===== src/rtl/nibble_serial_add_ctrl_pkg.sv =====
// Shared types and constants for the nibble-serial adder sequencer.
package nibble_serial_add_ctrl_pkg;

  localparam int NIBBLE_W = 4;

  typedef enum logic [1:0] {
    S_IDLE = 2'd0,
    S_RUN  = 2'd1,
    S_DONE = 2'd2
  } state_e;

endpackage


===== src/rtl/FourBitFullAdder.sv =====
// Purely combinational 4-bit full adder shared by the serial sequencer.
module FourBitFullAdder (
  input  logic [3:0] a_i,
  input  logic [3:0] b_i,
  input  logic       cin_i,
  output logic [3:0] sum_o,
  output logic       cout_o
);

  assign {cout_o, sum_o} = {1'b0, a_i} + {1'b0, b_i} + {4'b0000, cin_i};

endmodule


===== src/rtl/nibble_serial_add_ctrl.sv =====
// Adds two WIDTH-bit operands one nibble per clock through a single 4-bit adder,
// with valid/ready handshakes on both the operand and the result side.
module nibble_serial_add_ctrl
  import nibble_serial_add_ctrl_pkg::*;
#(
  parameter int WIDTH = 16
) (
  input  logic             clk_i,
  input  logic             rst_i,
  input  logic             in_valid_i,
  output logic             in_ready_o,
  input  logic [WIDTH-1:0] a_i,
  input  logic [WIDTH-1:0] b_i,
  input  logic             cin_i,
  output logic             out_valid_o,
  input  logic             out_ready_i,
  output logic [WIDTH-1:0] sum_o,
  output logic             cout_o,
  output logic             busy_o
);

  localparam int NIB  = WIDTH / NIBBLE_W;
  localparam int IDXW = (NIB > 1) ? $clog2(NIB) : 1;
  localparam logic [IDXW-1:0] LAST_IDX = IDXW'(NIB - 1);

  generate
    if ((WIDTH % NIBBLE_W) != 0 || WIDTH < NIBBLE_W) begin : g_bad_width
      $error("nibble_serial_add_ctrl: WIDTH must be a multiple of 4 and >= 4");
    end
  endgenerate

  state_e            state_q;
  logic [IDXW-1:0]   idx_q;
  logic              carry_q;
  logic [WIDTH-1:0]  a_q;
  logic [WIDTH-1:0]  b_q;
  logic [WIDTH-1:0]  sum_q;
  logic              cout_q;

  logic [NIBBLE_W-1:0] adderA;
  logic [NIBBLE_W-1:0] adderB;
  logic [NIBBLE_W-1:0] adderSum;
  logic                adderCout;

  assign adderA = a_q[NIBBLE_W*idx_q +: NIBBLE_W];
  assign adderB = b_q[NIBBLE_W*idx_q +: NIBBLE_W];

  FourBitFullAdder u_adder (
    .a_i   (adderA),
    .b_i   (adderB),
    .cin_i (carry_q),
    .sum_o (adderSum),
    .cout_o(adderCout)
  );

  assign in_ready_o  = (state_q == S_IDLE);
  assign out_valid_o = (state_q == S_DONE);
  assign busy_o      = (state_q == S_RUN) || (state_q == S_DONE);
  assign sum_o       = sum_q;
  assign cout_o      = cout_q;

  // The unused encoding falls back to IDLE so a corrupted state self-recovers.
  always_ff @(posedge clk_i) begin
    if (rst_i) begin
      state_q <= S_IDLE;
      idx_q   <= '0;
      carry_q <= 1'b0;
      a_q     <= '0;
      b_q     <= '0;
      sum_q   <= '0;
      cout_q  <= 1'b0;
    end else begin
      case (state_q)
        S_IDLE: begin
          if (in_valid_i) begin
            a_q     <= a_i;
            b_q     <= b_i;
            carry_q <= cin_i;
            idx_q   <= '0;
            sum_q   <= '0;
            state_q <= S_RUN;
          end
        end
        S_RUN: begin
          sum_q[NIBBLE_W*idx_q +: NIBBLE_W] <= adderSum;
          carry_q <= adderCout;
          if (idx_q == LAST_IDX) begin
            cout_q  <= adderCout;
            state_q <= S_DONE;
          end else begin
            idx_q <= idx_q + 1'b1;
          end
        end
        S_DONE: begin
          if (out_ready_i) begin
            state_q <= S_IDLE;
          end
        end
        default: state_q <= S_IDLE;
      endcase
    end
  end

endmodule


===== config.mk =====
export PLATFORM = ihp-sg13g2
export DESIGN_NAME = nibble_serial_add_ctrl
export DESIGN_NICKNAME = d
export VERILOG_FILES = /design/src/rtl/nibble_serial_add_ctrl_pkg.sv /design/src/rtl/FourBitFullAdder.sv /design/src/rtl/nibble_serial_add_ctrl.sv
export SDC_FILE = /design/constraint.sdc
export NUM_CORES = 1
export LEC_CHECK = 0
export BUFFER_PORTS_ARGS = -buffer_cell sg13g2_buf_2
export CORE_MARGIN = 20
export CORE_UTILIZATION = 55
export DETAILED_ROUTE_END_ITERATION = 12
export MAX_ROUTING_LAYER = Metal4
export PLACE_DENSITY = 0.81
export RECOVER_POWER = 25
export SYNTH_ARGS = -nofsm -noshare
export SYNTH_HDL_FRONTEND = slang
export SYNTH_SLANG_ARGS = --single-unit

===== constraint.sdc =====
create_clock -name clk_i -period 2.35 [get_ports clk_i]
set_input_delay 0.1175 -clock clk_i [delete_from_list [all_inputs] [get_ports clk_i]]
set_output_delay 0.1175 -clock clk_i [all_outputs]
set_load 0.01 [all_outputs]

==> results of run 1 <==
worst paths after layout:
path,startpoint,to
setup / recovery,idx_q[0],sum_o[15]
hold reg to reg,b_q[8],b_q[8]
setup reg to reg,idx_q[0],sum_o[15]
hold / removal,a_i[1],a_q[1]
through the flow:
step | utilization, % | cell area (µm²) | std cells | power [mW] | hold slack [ps]
CTS | 69.8 | 6020 | 422 | 1.82 | 43.6
floorplan | - | 5400 | 350 | 1.44 | 223
global placement | 68.2 | 5880 | 411 | 1.49 | 288
detailed placement | 68.2 | 5880 | 411 | 1.50 | 290
finish | 69.4 | 5990 | 422 | 1.81 | 56.1
global route | 69.4 | 5990 | 422 | 1.87 | 31.7
kinds of logic (layout without fill, tap and decap cells):
logic type / after synthesis / in the layout / synth area share, %
buf+inv: 25 / 97 / 4.74
simple gates: 136 / 136 / 21.1
xor+xnor: 6 / 6 / 1.74
compound gates: 65 / 65 / 12.8
mux: 10 / 10 / 6.80
flops: 54 / 54 / 52.7
other cells: 1 / 54 / 0.145
area by class of cell:
class                           instances  share of cell area (%)
Clock inverter                          2                   0.182
Sequential cell                        54                    44.2
Multi-Input combinational cell        217                    35.5
Tie cell                               54                    6.55
Inverter                                7                   0.637
Clock buffer                            9                    2.18
Timing Repair Buffer                   79                    10.7
report_power, final:
| group | internal (mW) | switching (mW) |
|---|---|---|
| combinational | 0.0753 | 0.101 |
| clock | 0.144 | 0.185 |
| sequential | 1.29 | 0.0192 |
layout by cell type (no fill, tap or decap), types with 8 or more instances in the layout:
cell	synthesis	layout
sg13g2_inv_1	7	9
sg13g2_nand2_1	77	77
sg13g2_mux4_1	8	8
sg13g2_dfrbpq_1	54	54
sg13g2_a21oi_1	43	43
sg13g2_buf_2	0	38
sg13g2_tiehi	1	54
sg13g2_nor2_1	27	27
sg13g2_nand3_1	16	16
sg13g2_buf_4	2	9
sg13g2_buf_1	14	41
worst max-delay path, cell delays in order (launching register included):
cell and delay (ps):
sg13g2_dfrbpq_1 360, sg13g2_buf_1 230, sg13g2_mux4_1 310, sg13g2_nor2_1 130
sg13g2_nor3_1 120, sg13g2_a221oi_1 160, sg13g2_nand3_1 200, sg13g2_mux2_1 160
per-layer routing:
| layer | GRT usage, % | share of wire (%) | vias to the layer above |
|---|---|---|---|
| Metal1 | - | - | 1257 |
| Metal2 | 20.3 | 58 | 995 |
| Metal4 | 0 | 3.1 | 0 |
| Metal5 | - | 0 | - |
| Metal3 | 10.3 | 39 | 31 |
sequential cells by signal (all words and copies together), names as in the netlist:
name     cells
a_q         16
b_q         16
sum_o       16
idx_q        2
state_q      2
carry_q      1
cout_o       1
==> run summary, run 1 <==
A synthesized cell averages about 17 µm². In the synthesized netlist, the number of instances is 297. The path category of the worst min-delay check is input port to register. The final wirelength came out at approximately 9400 µm. The synthesized design spends more area on one cell type than any other, namely sg13g2_dfrbpq_1. The proportion of synthesized chip area in sequential cells came out at 52.7%. The clock reaches the later pin of the worst-skew pair after 230 ps. Summing all multi-input logic gate instances after layout gives ~2100 µm². The critical-path maximum fanout is 7. The clock period could shrink to 1800 ps. The number of buffers created by CTS is 9.

The number of setup violations in the final report is 0. The synthesized netlist occupies a cell area of about 5000 µm². Detailed placement finished with a half-perimeter wire length of between 7000 and 8000 µm.

In this run the clock root is driven by a sg13g2_buf_4. The post-synthesis register bit count came out at between 50 and 60. The instance count along the most critical hold path is 3.

The clock arrives with just under 5 ps of skew. The worst setup path is captured at a register. At the worst endpoint, the required time is 2460 ps.

The fraction of synthesized cell area taken by the top area cell type is 52.7%. The final cycle utilization of the critical path came out at around three quarters. The total global routing track utilization came out at between 10% and 20%. The clock transition at the registers of the reported paths came out at ~50 ps.

The number of gates resized after cts is 0. In the post-synthesis netlist, the biggest area contributors are sg13g2_dfrbpq_1, sg13g2_nand2_1, sg13g2_a21oi_1. The worst max-slew margin expressed relative to the limit came out at a little over four fifths.

The overall overflow remaining after global route is 0. The count of buffers inserted at the top-level ports is 56. The register area is between 2000 and 3000 µm².

The share of cells above drive strength 1 is 11.4%. The count of buffers added by post-CTS timing repair for setup came out at 0. The worst slack at placement is ~590 ps. After detailed routing, the number of remaining DRC violations is 0.

The wire length the detailed router placed on Metal2 is ~5500 µm. The worst setup path is of the register to register kind. The number of global-route vias before repair is roughly 2400. The number of sinks driven by the clock tree came out at 54. 57 I/O pins were placed. The max-fanout violation count is 0. The initial antenna violation count is 0. Based on the critical path, the design can be clocked at up to 554 MHz. The signed area change from the synthesized netlist to the final layout came out at 19.3%. The cts-stage hold buffer count is 0.

STA classifies the critical path startpoint as a register. The number of well-tap cells placed is 0. Using the TritonRoute via totals, the vias-per-cell ratio works out to about 5.4. The height of the chip is 136 µm. The highest ir drop seen on vdd came out at approximately 3.1 mV. The most used flip-flop cell after synthesis is sg13g2_dfrbpq_1. The routed wire length on Metal4 is ~290 µm. The data arrival at the endpoint of the critical path is roughly 1900 ps. In this run the horizontal extent of the chip is between 100 and 150 µm. The summed negative setup slack over all endpoints is 0 ps. The first routing iteration left 123 violations. The number of iterations in the first detailed-routing pass is 4. The number of fill cells in the layout came out at about 450. Summed over all cells, the static leakage comes to 184 nW. The area of the core came out at 8620 µm². The run finished with clean final reports.

The count of yosys warnings during synthesis is 1. In the detailed route, the total length drawn on Metal3 is roughly 3700 µm. The worst-case register-to-register setup slack is 550 ps. The number of nets still failing antenna checks after routing is 0. In the post-route analysis, the smallest setup slack over all paths is 545 ps. The maximum level of the CTS H-tree came out at 3.

By count the netlist is led by sg13g2_nand2_1, sg13g2_dfrbpq_1, sg13g2_a21oi_1, sg13g2_nor2_1, sg13g2_nand3_1. The placer's final routability congestion estimate came out at 0.629. The floorplan row count came out at 24. The routed layout has between 2000 and 2500 vias. Among all cell types in the netlist, the one instantiated most often is sg13g2_nand2_1. 0 antenna diodes ended up in the layout. The first global-routing pass estimated 14900 µm of wire. The die area is 18400 µm². The maximum number of pins on one net before global-route repair came out at 9. The number of cells traversed by the worst register-to-register path came out at 7. Once the floorplan was initialized, standard cells occupied roughly 58% of the core. The transition at the pin with the smallest max-transition slack came out at ~410 ps. Setup repair after global routing left no endpoint under its margin. The number of failing hold endpoints at the final stage came to 0. TritonCTS built the clock tree. The final number of max-transition violations is 0.

The maximum count of clock buffers along a single path came out at 2. The post-synthesis cell type count is 26. Across the run, the number of max-cap violations was 0. The net count of the finished layout is approximately 460. The routed length per placed instance came out at 22.4 µm. The power density relative to cell area is a little over 300 nW/µm².
Note: power is estimated with default switching activity, not from simulation.
==> inputs of run 2 (changes only) <==
--- a/config.mk
+++ b/config.mk
@@ -7,10 +7,10 @@
 export LEC_CHECK = 0
 export BUFFER_PORTS_ARGS = -buffer_cell sg13g2_buf_2
 export CORE_MARGIN = 20
-export CORE_UTILIZATION = 55
+export CORE_UTILIZATION = 50
 export DETAILED_ROUTE_END_ITERATION = 12
 export MAX_ROUTING_LAYER = Metal4
-export PLACE_DENSITY = 0.81
+export PLACE_DENSITY = 0.77
 export RECOVER_POWER = 25
 export SYNTH_ARGS = -nofsm -noshare
 export SYNTH_HDL_FRONTEND = slang
==> constraint.sdc (replaced) <==
create_clock -name clk_i -period 1.6 [get_ports clk_i]
set_input_delay 0.08 -clock clk_i [delete_from_list [all_inputs] [get_ports clk_i]]
set_output_delay 0.08 -clock clk_i [all_outputs]
set_load 0.01 [all_outputs]
==> run summary, run 2 (synthesis gave the netlist of run 1 again) <==
The flow ran to the end, but the final reports show violations. The checks that failed: setup timing. The average via count per standard cell was 5.49 (+1.5%).

The worst max-slew margin expressed relative to the limit came out at 86.1% (+2.5 points). The transition at the pin with the smallest max-transition slack was 349 ps (-61.5 ps). The number of buffers created by CTS was 9 (unchanged). The post-route worst setup slack was -19.3 ps (-565 ps). The die boundary width is 140 µm (+3.4%).

The max-fanout violation count came to 0 (unchanged). The wire length of the first global-routing pass came to 15300 µm (+2.3%). The signed area change from the synthesized netlist to the final layout is 22.5%. The total global routing track utilization came out at 9.67% (-0.54 points). The floorplan row count is 25 (+4.2%). The delay of the slowest critical-path stage was 260 ps (-100 ps). The achievable clock frequency came to 618 MHz (+11%). The number of remaining DRC errors came to 0 (unchanged).

The initial core utilization came out at 53.2% (-5.0 points). The number of iterations in the first detailed-routing pass is 4 (unchanged). The final antenna diode count is 0 (unchanged). The data arrival at the endpoint of the critical path was 1740 ps (-180 ps).

The global routing usage on Metal4 came out at 0.0716% (+0.072 points). The initial antenna violation count is 0 (unchanged). The critical-path maximum fanout is 6 (-1). The final-stage net count is 470 (+2.4%).

The Metal2 track demand over resource in global routing came out at 18.8% (-1.5 points). The placement-stage cell area came out at 5910 µm² (+0.65%). The maximum level of the CTS H-tree is 3 (unchanged). The HPWL after detailed placement is 7810 µm (-0.55%). The worst setup skew after layout came out at 6.82 ps (+1.90 ps). The clock transition at the registers of the reported paths is 50 ps (about the same).

The final wirelength is 9810 µm (+3.8%). The Metal3 track utilization from global routing was 10.0% (-0.30 points). The power density relative to cell area came out at 439 nW/µm² (+45%). The critical path is of the register to register type. The CTS root buffer is sg13g2_buf_4. The final number of max-transition violations came to 0 (unchanged). The maximum number of pins on one net before global-route repair was 9 (unchanged). The placer's final routability congestion estimate was 0.630 (+0.13%).

The number of setup violations in the final report is 4 (+4). The overall overflow remaining after global route is 0 (unchanged). The min-delay analysis places its worst path in the category input port to register.

The leakage power figure is 232 nW (+26%). The total via count in the routed design is 2378 (+4.2%). The routed wire length on Metal4 is 249 µm (-15%). The number of maximum-capacitance violations came out at 0 (unchanged).

The number of sinks driven by the clock tree came out at 54 (unchanged). The worst setup path is captured at a register. The number of global-route vias before repair is 2449 (+2.3%).

The count of pins on the block boundary came to 57 (unchanged). The leading cell type in the layout, fill and taps excluded is sg13g2_nand2_1. After global routing, the most crowded layer is Metal2. The number of nets still failing antenna checks after routing came out at 0 (unchanged). The source-to-sink clock delay at the later pin of the worst-skew pair is 240 ps (about the same).

The area of the core is 9430 µm² (+9.4%). The required time reported for the critical path endpoint came to 1720 ps (-740 ps). The routed length per placed instance is 22.7 µm (+1.2%).

STA classifies the critical path startpoint as a register. The highest ir drop seen on vdd came out at 3.44 mV (+9.5%). The final cycle utilization of the critical path came to 101% (+24 points).

The gate family responsible for the most delay along the worst path is multiplexers. The Metal3 wire length is 4120 µm (+11%). The number of fill cells in the layout came to 491 (+9.6%). The signal on the critical path passes through buf_8 -> mux4_1 -> xor2_1 -> buf_2 -> nor2_1 -> a221oi_1 -> nand3_1 -> buf_4 -> mux2_1. The final worst hold slack is 7.67 ps (-48.4 ps). The final critical delay including setup and external delays is 1620 ps (-185 ps).

The number of failing hold endpoints at the final stage came out at 0 (unchanged). The number of well-tap cells placed is 0 (unchanged). The slowest library cell on the worst path is sg13g2_mux4_1.

The number of buffers and inverters on the critical path came to 3 (+2). The wire length the detailed router placed on Metal2 came out at 5450 µm (-0.15%). The die area came out at 19600 µm² (+7.0%). TritonCTS built the clock tree. The height of the chip came out at 140 µm (+3.4%). The share of cells above drive strength 1 was 12.0% (+0.63 points). The count of buffers inserted at the top-level ports is 56 (unchanged). The maximum count of clock buffers along a single path came out at 2 (unchanged).

The number of DRC markers after the initial detailed-route iteration came out at 122 (-0.81%). The cell area after layout is 6140 µm² (+2.6%). In the layout the commonest cells are sg13g2_nand2_1, sg13g2_dfrbpq_1, sg13g2_tiehi, sg13g2_buf_1, sg13g2_a21oi_1.
==> run 2: changes by cell type in the layout (fill, tap and decap cells not counted) <==
cell	change
sg13g2_dlygate4sd3_1	+5
sg13g2_buf_1	+3
sg13g2_buf_2	+1
sg13g2_buf_4	+1
sg13g2_buf_8	+1
sg13g2_nor3_1	-1
sg13g2_nor3_2	+1
==> run 2: metrics by stage <==
step                utilization [%]  TNS [ps]  std cells  total power, mW  setup WS, ps
floorplan                         -         0        350             2.12           234
detailed placement             62.7         0        414             2.21          20.7
CTS                            64.4         0        426             2.69          4.52
global placement               62.7         0        414             2.20           158
finish                         65.1     -58.7        433             2.70         -19.3
global route                   65.1      -245        433             2.79         -65.1
==> run 2: path summary, 6_finish.rpt <==
| kind | to | start | slack [ps] | cells after the start |
|---|---|---|---|---|
| min | a_q[10] | a_i[10] | 8 | 3 |
| max reg2reg | sum_o[15] | idx_q[0] | -20 | 9 |
| min reg2reg | b_q[14] | b_q[14] | 300 | 2 |
| max | sum_o[15] | idx_q[0] | -20 | 9 |
==> run 2: cell type report <==
class / count / area [µm²] / share of cell area [%]
clock buffer: 9 / 131 / 2.13
clock inverter: 2 / 10.9 / 0.177
inverter: 7 / 38.1 / 0.620
multi-input combinational: 217 / 2130 / 34.7
sequential: 54 / 2650 / 43.1
tie: 54 / 392 / 6.38
timing repair buffer: 90 / 793 / 12.9
==> run 2: per-layer routing <==
layer / up-vias / part of all wire [%]
Metal5: - / 0
Metal4: 0 / 2.5
Metal3: 49 / 42
Metal2: 1044 / 55
Metal1: 1285 / -
==> run 2: worst reg2reg max path: stages (launching register included) <==
cell and delay, ps:
sg13g2_dfrbpq_1 210, sg13g2_buf_8 110, sg13g2_mux4_1 260, sg13g2_xor2_1 240, sg13g2_buf_2 160, sg13g2_nor2_1 50
sg13g2_a221oi_1 160, sg13g2_nand3_1 120, sg13g2_buf_4 100, sg13g2_mux2_1 110
==> run 2: power by group <==
| part | internal, mW | switching, mW |
|---|---|---|
| Sequential | 1.89 | 0.0245 |
| Combinational | 0.128 | 0.161 |
| Clock | 0.211 | 0.283 |
==> run 2: timing repair <==
action	4_1_cts	5_1_grt
setup buffers	0	3
gates resized for setup	0	1
endpoints found under the hold margin	3	4
endpoints found under the setup margin	0	5
hold buffers	1	4
==> inputs of run 3 (changes only) <==
--- a/config.mk
+++ b/config.mk
@@ -5,13 +5,13 @@
 export SDC_FILE = /design/constraint.sdc
 export NUM_CORES = 1
 export LEC_CHECK = 0
-export BUFFER_PORTS_ARGS = -buffer_cell sg13g2_buf_2
 export CORE_MARGIN = 20
-export CORE_UTILIZATION = 50
+export CORE_UTILIZATION = 55
 export DETAILED_ROUTE_END_ITERATION = 12
+export DONT_BUFFER_PORTS = 1
 export MAX_ROUTING_LAYER = Metal4
-export PLACE_DENSITY = 0.77
-export RECOVER_POWER = 25
+export PLACE_DENSITY = 0.76
+export SLEW_MARGIN = 20
 export SYNTH_ARGS = -nofsm -noshare
 export SYNTH_HDL_FRONTEND = slang
 export SYNTH_SLANG_ARGS = --single-unit
==> run summary, run 3 (synthesis gave the netlist of run 1 again) <==
The number of buffers created by CTS came to 9 (unchanged). The maximum count of clock buffers along a single path was 2 (unchanged). The die boundary width came out at 136 µm (-3.3%). The number of DRC markers after the initial detailed-route iteration is 135 (+11%). The height of the chip is 136 µm (-3.3%). The number of fill cells in the layout came out at 380 (-23%). The achievable clock frequency is 653 MHz (+5.7%). The summed negative setup slack over all endpoints came out at 0 ps (+58.7 ps). The portion of total power attributed to combinational logic was 10.8% (about the same). The overall overflow remaining after global route is 0 (unchanged).

The source-to-sink clock delay at the later pin of the worst-skew pair came to 240 ps (about the same). The total global routing track utilization came out at 10.6% (+0.92 points). The number of global-route vias before repair is 2314 (-5.5%). The initial antenna violation count is 0 (unchanged).

STA classifies the critical path endpoint as a register. The clock transition at the registers of the reported paths was 50 ps (about the same). The element type at the critical path start is a register. The number of maximum-capacitance violations is 0 (unchanged).

The maximum number of pins on one net before global-route repair is 49 (+40). The HPWL after detailed placement came out at 6940 µm (-11%). The placer's final routability congestion estimate came out at 0.617 (-2.0%).

The max-fanout violation count is 0 (unchanged). The run finished with clean final reports. The total via count in the routed design is 2339 (-1.6%).

TritonCTS built the clock tree. The wire length of the first global-routing pass came out at 15300 µm (+0.14%). The final-stage net count came out at 441 (-6.2%).

The number of failing hold endpoints at the final stage is 0 (unchanged). The switching share of power came out at 17.4% (-0.018 points). The floorplan row count came out at 24 (-4.0%). The critical-path maximum fanout came out at 5 (-1). The final critical delay including setup and external delays is 1530 ps (-87.6 ps). The average via count per standard cell is 5.79 (+5.4%). The number of remaining DRC errors came out at 0 (unchanged). The internal power consumption was 2.24 mW (+0.58%). The highest ir drop seen on vdd came out at 4.10 mV (+19%). The initial core utilization is 58.2% (+5.0 points).

The number of sinks driven by the clock tree came out at 54 (unchanged). The relative contribution of sequential cells to total power came out at 70.7% (-0.3 points). The die area is 18400 µm² (-6.5%). The signed area change from the synthesized netlist to the final layout was 22.6% (about the same). Leaving out fill and tap cells, the most frequent cell in the layout is sg13g2_nand2_1. The worst setup skew after layout came out at 5.75 ps (-1.07 ps). The path category of the worst min-delay check is input port to register. The transition at the pin with the smallest max-transition slack is 381 ps (+31.5 ps). The number of well-tap cells placed came to 0 (unchanged). The data arrival at the endpoint of the critical path came out at 1650 ps (-90 ps). The worst max-slew margin expressed relative to the limit came out at 84.8% (-1.3 points). The worst slack at placement came out at 26.9 ps (+6.15 ps). Leaving out fill and tap cells, the most frequent cells in the layout are sg13g2_nand2_1, sg13g2_dfrbpq_1, sg13g2_tiehi, sg13g2_a21oi_1, sg13g2_dlygate4sd3_1. The area of the core was 8620 µm² (-8.6%).

The count of buffers inserted at the top-level ports is 0 (-100%). The final cycle utilization of the critical path came out at 95.7% (-5.5 points). The net switching power of the design came out at 471 µW (+0.45%).

The required time reported for the critical path endpoint is 1720 ps (about the same). The final number of max-transition violations came to 0 (unchanged). The power density relative to cell area came to 441 nW/µm² (+0.46%). By startpoint and endpoint, the worst setup path is classified as register to register. The number of setup violations in the final report is 0 (-4). The number of nets still failing antenna checks after routing is 0 (unchanged). The routed length per placed instance is 24.9 µm (+9.7%).

The leakage power figure is 190 nW (-18%). The final antenna diode count was 0 (unchanged). The maximum level of the CTS H-tree is 3 (unchanged). The share of cells above drive strength 1 is 4.46% (-7.6 points). The post-route worst setup slack is 68.3 ps (+87.6 ps). The clock network power share is 18.5% (+0.2 points). The CTS root buffer is sg13g2_buf_4. The final wirelength is 10000 µm (+2.4%). The count of pins on the block boundary is 57 (unchanged). The total design power came to 2.71 mW (+0.55%). The number of iterations in the first detailed-routing pass is 4 (unchanged).
run 3: changes by cell type in the layout (fill, tap and decap cells not counted):
cell / previous run / this run
sg13g2_buf_1: 44 / 20
sg13g2_buf_2: 39 / 4
sg13g2_buf_8: 1 / 2
sg13g2_dlygate4sd3_1: 5 / 34
run 3: layout make-up:
| type | count | area, µm² | area share, % |
|---|---|---|---|
| sequential | 54 | 2650 | 43.0 |
| multi-input combinational | 217 | 2130 | 34.7 |
| timing repair buffer | 61 | 798 | 13.0 |
| tie | 54 | 392 | 6.37 |
| clock buffer | 9 | 131 | 2.12 |
| inverter | 7 | 38.1 | 0.620 |
| clock inverter | 2 | 10.9 | 0.177 |
run 3: layer usage:
metal	routed length [µm]	share of wire (%)	track usage [%]
Metal3	4010	40	10.4
Metal5	0	0	-
Metal2	5610	56	21.5
Metal4	425	4.2	0
run 3: repair_timing:
action,4_1_cts,5_1_grt
setup buffers,0,2
hold buffers,34,0
hold endpoints to repair,48,0
setup endpoints to repair,0,4
resized for setup,0,1
run 3: critical path: stages, from the launching register on:
cell and delay (ps):
sg13g2_dfrbpq_1 190, sg13g2_buf_2 140, sg13g2_mux4_1 290, sg13g2_xor2_1 120
sg13g2_buf_1 120, sg13g2_inv_1 40, sg13g2_a221oi_1 140, sg13g2_nand3_1 200
sg13g2_mux2_1 170
run 3: worst paths after layout:
path | start | endpoint | slack, ps | depth (start not counted)
worst max register to register | idx_q[0] | sum_o[15] | 70 | 8
worst min-delay path | rst_i | carry_q | 10 | 3
worst max-delay path | idx_q[0] | sum_o[15] | 70 | 8
worst min register to register | b_q[13] | b_q[13] | 300 | 2
run 3: power by group through the flow:
stage / Sequential, mW / Combinational, mW / Clock [mW]
2_1_floorplan: 1.93 / 0.187 / 0
3_3_place_gp: 1.94 / 0.209 / 0
3_5_place_dp: 1.94 / 0.215 / 0
4_1_cts: 1.92 / 0.278 / 0.505
5_1_grt: 1.92 / 0.322 / 0.557
6_report: 1.92 / 0.293 / 0.502
run 3: metrics by stage:
step,instances,hold slack [ps],util (%),cell area (µm²)
finish,404,12.9,71.3,6150
global placement,350,170,62.4,5380
detailed placement,350,168,62.4,5380
CTS,395,3.28,70.5,6070
global route,404,3.76,71.3,6150
floorplan,350,186,-,5400
